**src/rtl/cmp_sar_search.sv**
```systemverilog
// Successive-approximation search that recovers the value on a magnitude
// comparator's A inputs by driving B and reading the GT/LT/EQ flags.
module cmp_sar_search #(
   parameter int N      = 4,
   parameter int SETTLE = 2,
   parameter int CW     = 3
) (
   input  logic          clk,
   input  logic          rst,
   input  logic          start,
   input  logic          a_gt_b,
   input  logic          a_lt_b,
   input  logic          a_eq_b,
   output logic [N-1:0]  b_out,
   output logic          busy,
   output logic          done,
   output logic          found,
   output logic [N-1:0]  result,
   output logic          err,
   output logic [CW-1:0] probes
);

   localparam int SW = (SETTLE > 1) ? $clog2(SETTLE) : 1;
   localparam logic [SW-1:0] CNT_INIT = SW'(SETTLE - 1);
   localparam logic [N:0]    HI_INIT  = {1'b0, {N{1'b1}}};
   localparam logic [N-1:0]  B_INIT   = {1'b1, {(N-1){1'b0}}};

   typedef enum logic [1:0] {S_IDLE, S_SETTLE, S_DECIDE, S_DONE} state_t;

   state_t          state_q, state_d;
   logic [N:0]      lo_q, lo_d, hi_q, hi_d;
   logic [N-1:0]    b_q, b_d, result_q, result_d;
   logic [SW-1:0]   cnt_q, cnt_d;
   logic [CW-1:0]   probes_q, probes_d;
   logic            found_q, found_d, err_q, err_d;

   logic            onehot_w, empty_w;
   logic [N:0]      lo_n, hi_n;
   logic [N-1:0]    mid_w;

   // Midpoint rounds up so the first probe lands on 2^(N-1).
   function automatic logic [N-1:0] mid_of(input logic [N:0] lo, input logic [N:0] hi);
      logic [N+1:0] s;
      s = {1'b0, lo} + {1'b0, hi} + (N+2)'(1);
      return s[N:1];
   endfunction

   // lo is unsigned (may reach 2^N), hi is signed (may reach -1).
   function automatic logic range_empty(input logic [N:0] lo, input logic [N:0] hi);
      return $signed({1'b0, lo}) > $signed({hi[N], hi});
   endfunction

   always_comb begin
      onehot_w = ({a_gt_b, a_lt_b, a_eq_b} == 3'b100) ||
                 ({a_gt_b, a_lt_b, a_eq_b} == 3'b010) ||
                 ({a_gt_b, a_lt_b, a_eq_b} == 3'b001);
      lo_n = lo_q;
      hi_n = hi_q;
      if (a_gt_b)
         lo_n = {1'b0, b_q} + (N+1)'(1);
      else if (a_lt_b)
         hi_n = {1'b0, b_q} - (N+1)'(1);
      empty_w = range_empty(lo_n, hi_n);
      mid_w   = mid_of(lo_n, hi_n);
   end

   always_ff @(posedge clk or posedge rst) begin
      if (rst)
         state_q <= S_IDLE;
      else
         state_q <= state_d;
   end

   always_comb begin
      state_d = state_q;
      case (state_q)
         S_IDLE:   if (start) state_d = S_SETTLE;
         S_SETTLE: if (cnt_q == '0) state_d = S_DECIDE;
         S_DECIDE: begin
            if (!onehot_w || a_eq_b || empty_w)
               state_d = S_DONE;
            else
               state_d = S_SETTLE;
         end
         S_DONE:   state_d = S_IDLE;
         default:  state_d = S_IDLE;
      endcase
   end

   always_comb begin
      busy = 1'b0;
      done = 1'b0;
      case (state_q)
         S_SETTLE, S_DECIDE: busy = 1'b1;
         S_DONE:             done = 1'b1;
         default:            ;
      endcase
   end

   always_comb begin
      lo_d     = lo_q;
      hi_d     = hi_q;
      b_d      = b_q;
      cnt_d    = cnt_q;
      probes_d = probes_q;
      found_d  = found_q;
      err_d    = err_q;
      result_d = result_q;
      case (state_q)
         S_IDLE: begin
            if (start) begin
               lo_d     = '0;
               hi_d     = HI_INIT;
               b_d      = B_INIT;
               cnt_d    = CNT_INIT;
               probes_d = '0;
               err_d    = 1'b0;
               found_d  = 1'b0;
            end
         end
         S_SETTLE: if (cnt_q != '0) cnt_d = cnt_q - SW'(1);
         S_DECIDE: begin
            probes_d = probes_q + CW'(1);
            if (!onehot_w) begin
               err_d   = 1'b1;
               found_d = 1'b0;
            end else if (a_eq_b) begin
               result_d = b_q;
               found_d  = 1'b1;
            end else begin
               lo_d = lo_n;
               hi_d = hi_n;
               if (empty_w) begin
                  err_d   = 1'b1;
                  found_d = 1'b0;
               end else begin
                  b_d   = mid_w;
                  cnt_d = CNT_INIT;
               end
            end
         end
         default: ;
      endcase
   end

   always_ff @(posedge clk or posedge rst) begin
      if (rst) begin
         lo_q     <= '0;
         hi_q     <= HI_INIT;
         b_q      <= '0;
         cnt_q    <= '0;
         probes_q <= '0;
         found_q  <= 1'b0;
         err_q    <= 1'b0;
         result_q <= '0;
      end else begin
         lo_q     <= lo_d;
         hi_q     <= hi_d;
         b_q      <= b_d;
         cnt_q    <= cnt_d;
         probes_q <= probes_d;
         found_q  <= found_d;
         err_q    <= err_d;
         result_q <= result_d;
      end
   end

   assign b_out  = b_q;
   assign found  = found_q;
   assign result = result_q;
   assign err    = err_q;
   assign probes = probes_q;

endmodule

```
**config.mk**
```make
export PLATFORM = asap7
export DESIGN_NAME = cmp_sar_search
export DESIGN_NICKNAME = d
export VERILOG_FILES = /design/src/rtl/cmp_sar_search.sv
export SDC_FILE = /design/constraint.sdc
export NUM_CORES = 1
export LEC_CHECK = 0
export BUFFER_PORTS_ARGS = -buffer_cell BUFx2_ASAP7_75t_R
export CORE_UTILIZATION = 50
export CORNER = TC
export CTS_BUF_LIST = BUFx8_ASAP7_75t_R
export DETAILED_ROUTE_END_ITERATION = 12
export PLACE_DENSITY = 0.71
export SYNTH_ARGS = -nofsm -noshare
export SYNTH_HDL_FRONTEND = slang
export SYNTH_SLANG_ARGS = --single-unit
```
**constraint.sdc**
```tcl
# times in ps, capacitances in fF
create_clock -name clk -period 610 [get_ports clk]
set_clock_uncertainty 5 [all_clocks]
set_input_delay 122 -clock clk [delete_from_list [all_inputs] [get_ports clk]]
set_output_delay 122 -clock clk [all_outputs]
set_load 3 [all_outputs]
```
# [After elaboration in Yosys (flattened, before gate mapping)]
# Cells that the tools add are included.
[classes] n_lt_le_gt_ge=1 muxes=39 eq_ne=14 addsub=6 reduce_logical=17
[op_table] operator="2-to-1 mux 5 bit" n=9
[op_table] operator="case mux 5 bit (2 select lines)" n=2
[op_table] operator="2-to-1 mux 4 bit" n=4
[op_table] operator="2-to-1 mux 1 bit" n=14
[op_table] operator="inequality test 2 bit (second input constant)" n=5
[op_table] operator="AND reduction 5 bit" n=2
[op_table] operator="case mux 2 bit (4 select lines)" n=1
[op_table] operator="case mux 4 bit (2 select lines)" n=1
[op_table] operator="AND reduction 4 bit" n=2
[op_table] operator="> comparator 6 x 5 -> 1 bit" n=1
[op_table] operator="2-to-1 mux 2 bit" n=3
[op_table] operator="inequality test 3 bit (second input constant)" n=2
[op_table] operator="case mux 3 bit (2 select lines)" n=1
[op_table] operator="AND reduction 3 bit" n=2
[op_table] operator="adder 4 x 1 -> 5 bit (second input constant)" n=1
[op_table] operator="adder 5 x 1 -> 5 bit (second input constant)" n=1
[op_table] operator="adder 5 bit" n=1
[op_table] operator="subtractor 4 x 1 -> 5 bit (second input constant)" n=1
[op_table] operator="== test 2 bit (second input constant)" n=2
[op_table] operator="logical OR 1 bit" n=4
[op_table] operator="inequality test 4 bit (second input constant)" n=1
[op_table] operator="case mux 1 bit (2 select lines)" n=2
[op_table] operator="AND reduction 2 bit" n=2
[op_table] operator="adder 3 x 1 -> 3 bit (second input constant)" n=1
[op_table] operator="other kinds (12)" n=12
[word_totals] reg_bits=26 input_bits=6 word_cells=86 output_inout_bits=15

# [Logic depth before layout (Yosys ltp)]
# Gate-level depths: netlist (run 1).
[logic_depth] ltp_word=9 ltp_mapped=12

# [Least setup slack after synthesis (run 1)]
# OpenSTA, ideal clock, no wires.
[synth_path] kind="input to register" startpoint="in a_lt_b" endpoint="reg b_q[3] (netlist: b_out[3])" setup_time_ps=23.0 t_arrival_ps=408.9 n_path_buf=1 stages=11 slack_ps=173.1 t_required_ps=582.0 path_cell_list="BUFx4f -> AND2x2 -> AO21x1 -> AO32x1 -> FAx1 -> FAx1 -> FAx1 -> XNOR2x2 -> XNOR2x1 -> AND5x1 -> NOR3x1"
[synth_between] elab_chain_cells=8 word_cells_on_any_way=17 classes_between="add/sub: 2; order compare: 1; eq/ne: 5; mux: 6; reduce/logical: 3"
[synth_lines] element="start: declaration" line="12" text="input logic a_lt_b,"
[synth_lines] element="2-to-1 mux 5 bit" line="61" text="else if (a_lt_b)"
[synth_lines] element="2-to-1 mux 5 bit" line="59" text="if (a_gt_b)"
[synth_lines] element="adder 5 bit" line="44" text="s = {1'b0, lo} + {1'b0, hi} + (N+2)'(1);"
[synth_lines] element="adder 5 x 1 -> 5 bit" line="44"
[synth_lines] element="2-to-1 mux 4 bit" line="133" text="if (empty_w) begin"
[synth_lines] element="2-to-1 mux 4 bit" line="127" text="end else if (a_eq_b) begin"
[synth_lines] element="2-to-1 mux 4 bit" line="124" text="if (!onehot_w) begin"
[synth_lines] element="case mux 4 bit (2 select lines)" line="109" text="case (state_q)"
[synth_lines] element="end signal: assignment" line="150" text="b_q <= '0;"
[synth_lines] element="end signal: assignment" line="159" text="b_q <= b_d;"
[synth_lines] element="end: declaration" line="32" text="logic [N-1:0] b_q, b_d, result_q, result_d;"
# Parallel ways exist; a longest one is shown, timed or not. The select of a mux whose other input is x is not followed.
# A chain may end at the register's enable or synchronous reset.

# [Worst setup path after layout (run 1)]
[layout_path] startpoint="in a_gt_b" endpoint="reg b_q[3] (netlist: b_out[3])"
[layout_between] elab_chain_cells=7 word_cells_on_any_way=17 classes_between="add/sub: 2; order compare: 1; eq/ne: 5; mux: 6; reduce/logical: 3"
[layout_lines] element="start: declaration" line="11" text="input logic a_gt_b,"
[layout_lines] element="2-to-1 mux 5 bit" line="59"
[layout_lines] element="adder 5 bit" line="44"
[layout_lines] element="adder 5 x 1 -> 5 bit" line="44"
[layout_lines] element="2-to-1 mux 4 bit" line="133"
[layout_lines] element="2-to-1 mux 4 bit" line="127"
[layout_lines] element="2-to-1 mux 4 bit" line="124"
[layout_lines] element="case mux 4 bit (2 select lines)" line="109"
# Parallel ways exist; a longest one is shown, timed or not. The select of a mux whose other input is x is not followed.

==> results of run 1 <==
cells by family after synthesis:
| family | count (synthesis) | share of synthesized area [%] |
|---|---|---|
| fa+ha+maj | 4 | 2.875 |
| simple gates | 52 | 18.88 |
| compound gates | 56 | 26.21 |
| buf+inv | 39 | 9.245 |
| other cells | 1 | 0.1691 |
| flops | 26 | 38.11 |
| xor+xnor | 7 | 4.510 |
cell usage in the layout (no fill, tap or decap), types with 2 or more instances in the layout:
cell and count:
XNOR2x1 3, AOI21x1 4, XNOR2x2 2, INVx1 26, OA21x2 10, AO221x1 4, NOR3x1 2, OR2x2 3
AND4x1 2, TIEHIx1 26, FAx1 3, NOR2x1 3, AO22x1 3, OAI21x1 7, AO21x2 3, AO21x1 9
AND3x1 7, AND2x2 12, OR4x1 3, AOI22x1 3, OAI22x1 5, OR3x1 3, AO32x1 2, XOR2x2 2
DFFASRHQNx1 26, AOI211x1 3, BUFx2 20, NAND2x1 13, BUFx8 3, INVx2 3
power by group through the flow:
stage | Sequential (W) | Clock [W] | Combinational (W)
4_1_cts | 0.0000926 | 0.0000345 | 0.000159
5_1_grt | 0.0000943 | 0.0000356 | 0.000166
2_1_floorplan | 0.0000848 | 0 | 0.000149
6_report | 0.0000927 | 0.0000343 | 0.000159
3_5_place_dp | 0.0000937 | 0 | 0.000158
3_3_place_gp | 0.0000938 | 0 | 0.000158
critical path, cell delays in order:
cell and delay [ps]:
BUFx2 36, INVx2 29, NAND2x1 37, AOI21x1 18, INVx1 23, FAx1 30, FAx1 37, FAx1 30
XNOR2x2 36, XNOR2x1 21, AND5x1 46, NOR3x1 14
area by class of cell:
type	count	area, um^2	share of cell area (%)
clock inverters	1	0.07290	0.2468
tie cells	26	1.137	3.850
inverters	29	1.312	4.442
multi-input cells	119	13.57	45.95
well taps	52	1.516	5.133
flip-flops and latches	26	9.856	33.37
clock buffers	3	0.5249	1.777
repair buffers	21	1.545	5.232
routing by layer:
metal  part of all wire [%]  GRT usage [%]  wire (um)  up-vias
M1                        -              -          -      671
M3                       48          13.39        228       97
M2                       41          17.27        194      987
M5                      2.1          2.037         10        0
M7                        0              0          0        -
M6                        0              0          0        0
M4                      8.6          1.807         41       13
sequential cells by signal, summed over array words and instances, names as in the netlist:
signal and cells:
result 4, b_out 4, err 1, found 1, state_q 2, probes 3
lo_q 5, hi_q 5, cnt_q 1
how the worst max path moves through the flow:
stage                                 endpoint  slack, ps                  from  cells after the start
after global routing      b_out[3]$_DFFE_PP0P_        150  b_out[0]$_DFFE_PP0P_                     11
after detailed placement  b_out[3]$_DFFE_PP0P_        121                a_gt_b                     12
after floorplan           b_out[3]$_DFFE_PP0P_        173                a_lt_b                     11
final                     b_out[3]$_DFFE_PP0P_        164                a_gt_b                     12
after global placement    b_out[3]$_DFFE_PP0P_        127                a_gt_b                     12
after CTS                 b_out[3]$_DFFE_PP0P_        164  b_out[0]$_DFFE_PP0P_                     11
stage by stage:
step | area [um^2] | setup slack, ps | util (%) | cells
final | 29.54 | 164.1 | 59.03 | 277
after global routing | 29.54 | 150.0 | 59.03 | 277
after CTS | 29.54 | 164.3 | 59.03 | 277
after detailed placement | 28.94 | 121.0 | 57.84 | 273
after global placement | 28.94 | 126.9 | 57.84 | 273
after floorplan | 26.96 | 173.1 | - | 210
==> results.md, run 1 <==
• 11 — cells on worst reg2reg path
• 1,569 — vias in the first global route
• 9.192 um — die extent in x
• 100.0% — share of synthesized registers carrying an async set or reset
• 9.192 um — Die Y
• 38.11% — proportion of netlist area held by the largest area contributor
• 482 ps — arrival time worst endpoint
• 0 — Final Hold Vio Count
• 0 — DRC violations left
• completed — run status
• 0 — Max Cap Viol
• 14.20% — layout-stage area growth over the synthesis result
• 2.243 GHz — maximum operating frequency
• 25.87 um^2 — synthesized cell area
• 7.051% — overall global routing resource usage
• 14 — largest fanout of any net on the critical path
• 57.79% — Worst slew margin
• 0 — Resized Gates After CTS
• 51.69% — initial core utilization
• 0 — GR Overflow Total
• 3 — clock buffer count from CTS
• 64 — Starting DRT DRC Count
• 20.07 nW — static leakage
• in -> reg — critical path start-end classification
• 266 — Filler Cell Count
• 18 ps — Clk pin slew, worst setup/hold paths
• DFFASRHQNx1 — dominant register cell in the synthesized netlist
• 84.49 um^2 — die area
• DFFASRHQNx1 — cell taking the most area after synthesis
• 2 — length of the first detailed-routing pass in iterations
• 0 — ANT cells
• 165 ps — Reg2Reg Setup Slack
• 0.1398 um^2 — synthesized area per cell
• 474 um — DRT Wirelength
• 40 — Distinct cells, synth
• 0.4942 — gpl congestion
• 185 — synthesized instance count
• 235 — Final #Nets
• done — CTS tree
• 769 um — global-route wire length before repair
• reg -> reg — worst hold-check path type
• 1.711 um — Avg WL per Cell
• BUFx8 — CTS Root Cell
• 0 — Final Setup Violations
• 2 — Longest Clk Path Bufs
• 1 — Clock H-tree levels
• 20 — Buffers on Ports
• 12.0% — clock group share of total power
• 0 — number of nets with antenna violations after detailed routing
• 21 — number of primary I/O pins
• 73.09% — final critical-path share of the clock period
• hi_q[3]$_DFFE_PP1P_ — Worst Hold Path EP
• 16 — pin count of the biggest net entering global routing
• b_out[3]$_DFFE_PP0P_ — FF-to-FF End
• hi_q[3]$_DFFE_PP1P_ — worst min-delay path startpoint
• 50.04 um^2 — Core Region
• 47 ps — Clk Latency, worst-skew pair
• 32.5% — share of total power in sequential cells
• 29.78% — proportion of layout cells with a drive suffix above 1
• 445.9 ps — crit path time final
• 0.0001611 W — internal power contribution
• DFFASRHQNx1, INVx1, NAND2x1, AND2x2, OA21x2 — Post-synth top cells
• 26 — sinks on the clock net
• 26 — number of rows created at floorplan
• 0.0002855 W — total power draw
• 359.4 um — estimated wirelength of the detail-placed design
• 55.5% — share of total power in combinational logic
• 9666 mW/mm^2 — areal power density over the cells
• 38.11% — sequential area share after synthesis
• flop — CP Capture Type
• 1 — Hold Path Stages
• 1.702 mV — Worst IR Drop VDD
• DFFASRHQNx1, INVx1, NAND2x1, AND2x2, OA21x2 — top cells by area, synth
• 1 — Synth Warn #
• 1,768 — vias after detailed routing
• 52.62 ps — Hold Slack
• b_out[0]$_DFFE_PP0P_ — source of the worst register-to-register timing path
• 0 — Hold Buf Count CTS
• 0.0001244 W — Psw
• 0 — final max-slew violation count
• 0 — setup repair bufs after CTS
• input port — type of element launching the critical path
• 647 ps — critical path required time
• no — RSZ-0062 raised after global routing
• 6.383 — via-per-instance ratio
• 0 ps — sum of negative setup slack
• 43.56% — switching share of power
• 135.1 ps — transition at the pin with the smallest max-transition slack
• 26 — flop and latch count out of synthesis
Power figures use the tool's default switching activity.
==> inputs of run 2 (changes only) <==
Settings changed: ABC_AREA set to 1, PLACE_DENSITY 0.71 to 0.74.
Clock period 610 ps to 370 ps, I/O delays scaled along.
==> run 2 against run 1 <==
Against the previous run: register-to-register slack got worse by 150 ps; die area decreased by 2.1%; clock power increased by 64%; total power increased by 64%; final cell count increased by 7.9%; design area increased by 2.9%; flip-flop and latch count unchanged; critical path depth decreased by 7; sequential power increased by 53%; sequential share of layout area decreased by 0.94 points; synthesized cell count increased by 3.8%; highest routed layer unchanged.
==> results.md, run 2 <==
• 0 — Hold Buf Count CTS, unchanged
• 9.094 um — die extent in x, was 9.192 um
• 741 um — global-route wire length before repair, was 769 um
• 0 — number of nets with antenna violations after detailed routing, unchanged
• state_q[0]$_DFFE_PP0P_ — Worst Hold Path EP, was hi_q[3]$_DFFE_PP1P_
• 0 — ANT cells, unchanged
• 0 — DRC violations left, unchanged
• 17 — pin count of the biggest net entering global routing, was 16
• 25 — number of rows created at floorplan, was 26
• 47.39 um^2 — Core Region, was 50.04 um^2
• INVx1 -> NOR2x1 -> INVx1 -> NAND2x1 -> BUFx2 — cells traversed along the worst timing path, was BUFx2 -> INVx2 -> NAND2x1 -> AOI21x1 -> INVx1 -> FAx1 -> FAx1 -> FAx1 -> XNOR2x2 -> XNOR2x1 -> AND5x1 -> NOR3x1
• 18 ps — Reg2Reg Setup Slack, was 165 ps
• 1 — Synth Warn #, unchanged
• 26 — sinks on the clock net, unchanged
• 435 um — DRT Wirelength, was 474 um
• no — RSZ-0062 raised after global routing, unchanged
• start — worst min-delay path startpoint, was hi_q[3]$_DFFE_PP1P_
• 39.17% — proportion of netlist area held by the largest area contributor, was 38.11%
• 0.0004670 W — total power draw, was 0.0002855 W
• 22.89% — proportion of layout cells with a drive suffix above 1, was 29.78%
• BUFx8 — CTS Root Cell, unchanged
• 15,360 mW/mm^2 — areal power density over the cells, was 9666 mW/mm^2
• 20.80% — layout-stage area growth over the synthesis result, was 14.20%
• 7 — largest fanout of any net on the critical path, was 14
• 5.853 — via-per-instance ratio, was 6.383
• b_out[0]$_DFFE_PP0P_ — source of the worst register-to-register timing path, unchanged
• 356.7 ps — crit path time final
• 0 — GR Overflow Total, unchanged
• 265 — Filler Cell Count, was 266
• hi_q x5, lo_q x5 — largest registers, unchanged
• 13.27 ps — final setup slack of the worst path, was 164.1 ps
• INVx1 — cell seen most often among critical-path stages, was FAx1
• output pin — CP Capture Type, was flop
• reg -> out — critical path start-end classification, was in -> reg
• 9.856 um^2 — Register Area, unchanged
• 0 — final max-slew violation count, unchanged
• DFFASRHQNx1 — cell taking the most area after synthesis, unchanged
• 0 ps — sum of negative setup slack, unchanged
• 1,750 — vias after detailed routing, was 1,768
• 25.17 um^2 — synthesized cell area, was 25.87 um^2
• 96.41% — final critical-path share of the clock period
• 100.0% — share of synthesized registers carrying an async set or reset, unchanged
• 152.4 ps — transition at the pin with the smallest max-transition slack, was 135.1 ps
• 2 — length of the first detailed-routing pass in iterations, unchanged
• DFFASRHQNx1 — critical-path cell with the highest stage delay, was AND5x1
• 0 — setup repair bufs after CTS, unchanged
• 2.803 GHz — maximum operating frequency
• flop — type of element launching the critical path, was input port
• 0 — Max Cap Viol, unchanged
• 21 — number of primary I/O pins, unchanged
• 40 — Starting DRT DRC Count, was 64
• INVx1 — most numerous cell in the Yosys netlist
• 0 — Final Setup Violations, unchanged
• 2.103 ps — worst slack at placement, was 121.0 ps
• INVx1, DFFASRHQNx1, NOR2x1, OAI21x1, NAND2x1 — Post-synth top cells, was DFFASRHQNx1, INVx1, NAND2x1, AND2x2, OA21x2
• 3 — buffering stage count on the worst path with inverters included, unchanged
• 0.4960 — gpl congestion, was 0.4942
• 82.70 um^2 — die area, was 84.49 um^2
• INVx1 — most common cell after layout, fill and taps aside
• in -> reg — worst hold-check path type, was reg -> reg
• 20 — Buffers on Ports, unchanged
• 12.86 um^2 — multi-input logic area, was 13.57 um^2
• 1,667 — vias in the first global route, was 1,569
• 2 — Longest Clk Path Bufs, unchanged
• done — CTS tree, unchanged
• 39.17% — sequential area share after synthesis, was 38.11%
• 84 ps — slowest cell delay on critical path, was 46 ps
• 7.339% — overall global routing resource usage, was 7.051%
• 10 — cells on worst reg2reg path, was 11
• DFFASRHQNx1 — dominant register cell in the synthesized netlist, unchanged
• 0 — Resized Gates After CTS, unchanged
• 26 — flop and latch count out of synthesis, unchanged
• completed — run status, unchanged
• 64.15% — core utilization of the finished layout, was 59.03%
• 259 — Final #Nets, was 235
• 1.455 um — Avg WL per Cell, was 1.711 um
• 3 — clock buffer count from CTS, unchanged
• 9.094 um — Die Y, was 9.192 um
• 1 — Clock H-tree levels, unchanged
• 353.8 um — estimated wirelength of the detail-placed design, was 359.4 um
• 278 ps — arrival time worst endpoint, was 482 ps
• DFFASRHQNx1, NOR2x1, OAI21x1, AOI21x1, INVx1 — top cells by area, synth, was DFFASRHQNx1, INVx1, NAND2x1, AND2x2, OA21x2
• b_out[3]$_DFFE_PP0P_ — FF-to-FF End, unchanged
• 28 — Distinct cells, synth, was 40
• 0.1311 um^2 — synthesized area per cell, was 0.1398 um^2
• INVx1, NOR2x1, DFFASRHQNx1, TIEHIx1, BUFx2 — commonest non-fill, non-tap cells in the layout, was INVx1, DFFASRHQNx1, TIEHIx1
• 3.861 mV — Worst IR Drop VDD, was 1.702 mV
• 53.11% — initial core utilization, was 51.69%
• 192 — synthesized instance count, was 185
• 0 — Final Hold Vio Count, unchanged
• flip-flops — kind of cell with the highest combined delay on the critical path, was adder cells
• 3 — Hold Path Stages, was 1
• 52.37% — Worst slew margin, was 57.79%
• 291 ps — critical path required time, was 647 ps
• 47 ps — Clk Latency, worst-skew pair, about the same
• 21.00 nW — static leakage, was 20.07 nW
• 19 ps — Clk pin slew, worst setup/hold paths, was 18 ps
run 2: cell types whose count changed in the layout (fill, tap and decap cells not counted), moves of 4 or more:
cell	delta
INVx1	+7
NOR2x1	+23
OA21x2	-5
BUFx3	+12
AOI21x1	+11
OAI21x1	+12
AO221x1	-4
AND2x2	-9
run 2: layout make-up:
cell class                 instances  share of cell area, %
clock buffer                       3                  1.727
clock inverter                     1                 0.2398
inverter                          40                  6.235
multi-input combinational        120                  42.30
sequential                        26                  32.42
tap                               50                  4.796
tie                               26                  3.741
timing repair buffer              33                  8.537
run 2: logic make-up (layout without fill, tap and decap cells):
logic type               count (synthesis)  in the layout  share of synthesized area (%)
XOR/XNOR                                 4              4                          2.549
AO/OA/AOI/OAI                           60             60                          27.17
flip-flops                              26             26                          39.17
buffers and inverters                   45             77                          9.560
other                                    1             26                         0.1738
AND/OR/NAND/NOR                         53             53                          18.95
adder cells (fa/ha/maj)                  3              3                          2.433
run 2: tightest hold or removal path, delay by kind of cell:
family          cells  cell delay (ps)
compound gates      2               26
buf+inv             1               17
run 2: per-layer routing:
layer	GRT usage (%)	wire (um)	up-vias
M1	-	-	689
M2	17.04	168	965
M3	14.40	211	82
M4	1.913	38	14
M5	2.381	16	0
M6	0	0	0
M7	0	0	-
run 2: worst max-delay path by stage:
stage / from / to / slack, ps / cells past startpoint
after detailed placement: a_gt_b / b_out[3]$_DFFE_PP0P_ / 2 / 11
after global routing: b_out[0]$_DFFE_PP0P_ / b_out[3]$_DFFE_PP0P_ / 0.5 / 10
final: state_q[0]$_DFFE_PP0P_ / busy / 13 / 5
after CTS: state_q[0]$_DFFE_PP0P_ / busy / 13 / 5
after global placement: a_gt_b / b_out[3]$_DFFE_PP0P_ / 5 / 11
after floorplan: a_gt_b / b_out[2]$_DFFE_PP0P_ / 21 / 9
run 2: where the power goes:
part	switching [W]	internal, W	total [W]
clock	0.0000272	0.0000289	0.0000561
combinational	0.000161	0.000108	0.000269
sequential	0.0000290	0.000113	0.000142
total	0.000217	0.000250	0.000467
run 2: through the flow:
step                      hold WS [ps]  instance area [um^2]  std cells
final                            49.56                 30.40        299
after global routing             52.00                 30.40        299
after CTS                        50.90                 30.40        299
after detailed placement         53.06                 29.80        295
after global placement           52.58                 29.80        295
after floorplan                  50.26                 26.26        217
==> inputs of run 3 (changes only) <==
Settings changed: MAX_ROUTING_LAYER set to M5.
==> run 3 against run 2 <==
Against the previous run: combinational power is essentially flat; first-iteration DRC count fell by 70%; via count up 0.69%; critical path depth is the same; clock-buffer cell count is the same; wire length is 2.1% higher; sequential share of layout area did not move; fmax rose by 0.29%; critical endpoint unchanged; largest cell class unchanged.
==> results.md, run 3 (same netlist as run 2, synthesis figures left out) <==
• 47.39 um^2 — Core Region, unchanged
• 0 — Final Hold Vio Count, unchanged
• 26 — sinks on the clock net, unchanged
• 17 — pin count of the biggest net entering global routing, unchanged
• 20 — Buffers on Ports, unchanged
• 1,655 — vias in the first global route, was 1,667
• 15,350 mW/mm^2 — areal power density over the cells, was 15,360 mW/mm^2
• INVx1 -> NOR2x1 -> INVx1 -> NAND2x1 -> BUFx2 — cells traversed along the worst timing path, unchanged
• 750 um — global-route wire length before repair, was 741 um
• 3.354 mV — Worst IR Drop VDD, was 3.861 mV
• 156.5 ps — transition at the pin with the smallest max-transition slack, was 152.4 ps
• 0.0002177 W — Psw, was 0.0002172 W
• 0 — Hold Buf Count CTS, unchanged
• 12 — Starting DRT DRC Count, was 40
• 21.01 nW — static leakage, was 21.00 nW
• 30.40 um^2 — Post-Layout Inst Area, unchanged
• completed — run status, unchanged
• 30.9% — share of total power in sequential cells, was 30.4%
• 12.1% — clock group share of total power, was 12.0%
• 19 ps — Clk pin slew, worst setup/hold paths, about the same
• 2.811 GHz — maximum operating frequency, was 2.803 GHz
• 0 — setup repair bufs after CTS, unchanged
• flop — type of element launching the critical path, unchanged
• 0 — ANT cells, unchanged
• 2 — Longest Clk Path Bufs, unchanged
• 57.0% — share of total power in combinational logic, was 57.6%
• 96.13% — final critical-path share of the clock period, was 96.41%
• 444 um — DRT Wirelength, was 435 um
• 0 — Final Setup Violations, unchanged
• DFFASRHQNx1 — critical-path cell with the highest stage delay, unchanged
• 277 ps — arrival time worst endpoint, was 278 ps
• 9.094 um — Die Y, unchanged
• INVx1 — most common cell after layout, fill and taps aside, unchanged
• hi_q x5, lo_q x5 — largest registers, unchanged
• output pin — CP Capture Type, unchanged
• INVx1, NOR2x1, DFFASRHQNx1, TIEHIx1, BUFx2 — commonest non-fill, non-tap cells in the layout, unchanged
• 0 — GR Overflow Total, unchanged
• 0 — Resized Gates After CTS, unchanged
• in -> reg — worst hold-check path type, unchanged
• 3 — buffering stage count on the worst path with inverters included, unchanged
• 46.65% — switching share of power, was 46.51%
• 0.0002489 W — internal power contribution, was 0.0002498 W
• 22.89% — proportion of layout cells with a drive suffix above 1, unchanged
• 25 — number of rows created at floorplan, unchanged
• 20.80% — layout-stage area growth over the synthesis result, unchanged
• 0 — DRC violations left, unchanged
• 1,762 — vias after detailed routing, was 1,750
• 82.70 um^2 — die area, unchanged
• reg -> out — critical path start-end classification, unchanged
• 21 — number of primary I/O pins, unchanged
• 1.485 um — Avg WL per Cell, was 1.455 um
• 353.5 um — estimated wirelength of the detail-placed design, was 353.8 um
• INVx1 — cell seen most often among critical-path stages, unchanged
• flip-flops — kind of cell with the highest combined delay on the critical path, unchanged
• 355.7 ps — crit path time final, was 356.7 ps
• 47 ps — Clk Latency, worst-skew pair, about the same
• no — RSZ-0062 raised after global routing, unchanged
• 291 ps — critical path required time, about the same
• done — CTS tree, unchanged
• 9.579% — overall global routing resource usage, was 7.339%
• 7 — largest fanout of any net on the critical path, unchanged
• 5.893 — via-per-instance ratio, was 5.853
• 0 — number of nets with antenna violations after detailed routing, unchanged
• 9.094 um — die extent in x, unchanged
• BUFx8 — CTS Root Cell, unchanged
• 0.5494 — gpl congestion, was 0.4960
• 51.08% — Worst slew margin, was 52.37%
• 0 — Max Cap Viol, unchanged
• 0 — final max-slew violation count, unchanged
• 0 ps — sum of negative setup slack, unchanged
• 259 — Final #Nets, unchanged
• 53.11% — initial core utilization, unchanged
• 29.80 um^2 — area post-placement, unchanged
• 84 ps — slowest cell delay on critical path, about the same
• 2 — length of the first detailed-routing pass in iterations, unchanged
• 3 — clock buffer count from CTS, unchanged
• 1 — Clock H-tree levels, unchanged
run 3: cell counts in the layout (fill, tap and decap cells not counted):
Identical to the previous run, type by type.
run 3: metrics by stage:
stage                     setup slack (ps)  total power (W)  hold WS (ps)  std cells  utilization (%)
after floorplan                      21.37        0.0003593         50.26        217                -
after global placement               8.671        0.0004114         52.96        295            62.89
after detailed placement             3.660        0.0004129         53.01        295            62.89
after CTS                            13.69        0.0004685         51.27        299            64.15
after global routing                 4.043        0.0004855         50.73        299            64.15
final                                14.31        0.0004666         50.32        299            64.15
run 3: worst paths after layout:
kind,slack [ps],to,cells past startpoint,startpoint
max reg2reg,21,b_out[3]$_DFFE_PP0P_,10,b_out[0]$_DFFE_PP0P_
min,50,state_q[0]$_DFFE_PP0P_,3,start
max in group asynchronous,216,err$_DFFE_PP0P_,3,rst
min in group asynchronous,56,result[2]$_DFFE_PP0P_,2,rst
max,14,busy,5,state_q[0]$_DFFE_PP0P_
min reg2reg,53,hi_q[3]$_DFFE_PP1P_,1,hi_q[3]$_DFFE_PP1P_
run 3: power groups by stage:
| stage | sequential [W] | combinational, W | clock (W) |
|---|---|---|---|
| after floorplan | 0.000137 | 0.000222 | 0 |
| after global placement | 0.000146 | 0.000265 | 0 |
| after detailed placement | 0.000147 | 0.000266 | 0 |
| after CTS | 0.000145 | 0.000267 | 0.0000565 |
| after global routing | 0.000147 | 0.000280 | 0.0000591 |
| final | 0.000144 | 0.000266 | 0.0000563 |
run 3: worst min-delay path: cells and delay by family:
family	cells	cell delay [ps]
compound gates	2	26
buf+inv	1	17
run 3: layout make-up:
type / count / area [um^2]
Tie cell: 26 / 1.137
Multi-Input combinational cell: 120 / 12.86
Fill cell: 272 / 16.99
Tap cell: 50 / 1.458
Clock buffer: 3 / 0.5249
Inverter: 40 / 1.895
Timing Repair Buffer: 33 / 2.595
Sequential cell: 26 / 9.856
Clock inverter: 1 / 0.07290
run 3: metal layers:
metal | wire length (um) | up-vias | part of all wire (%) | track usage (%)
M7 | 0 | - | 0 | -
M2 | 176 | 982 | 40 | 17.17
M4 | 31 | 17 | 7.0 | 1.655
M1 | - | 689 | - | -
M5 | 11 | 0 | 2.5 | 1.840
M6 | 0 | 0 | 0 | -
M3 | 224 | 74 | 50 | 15.00
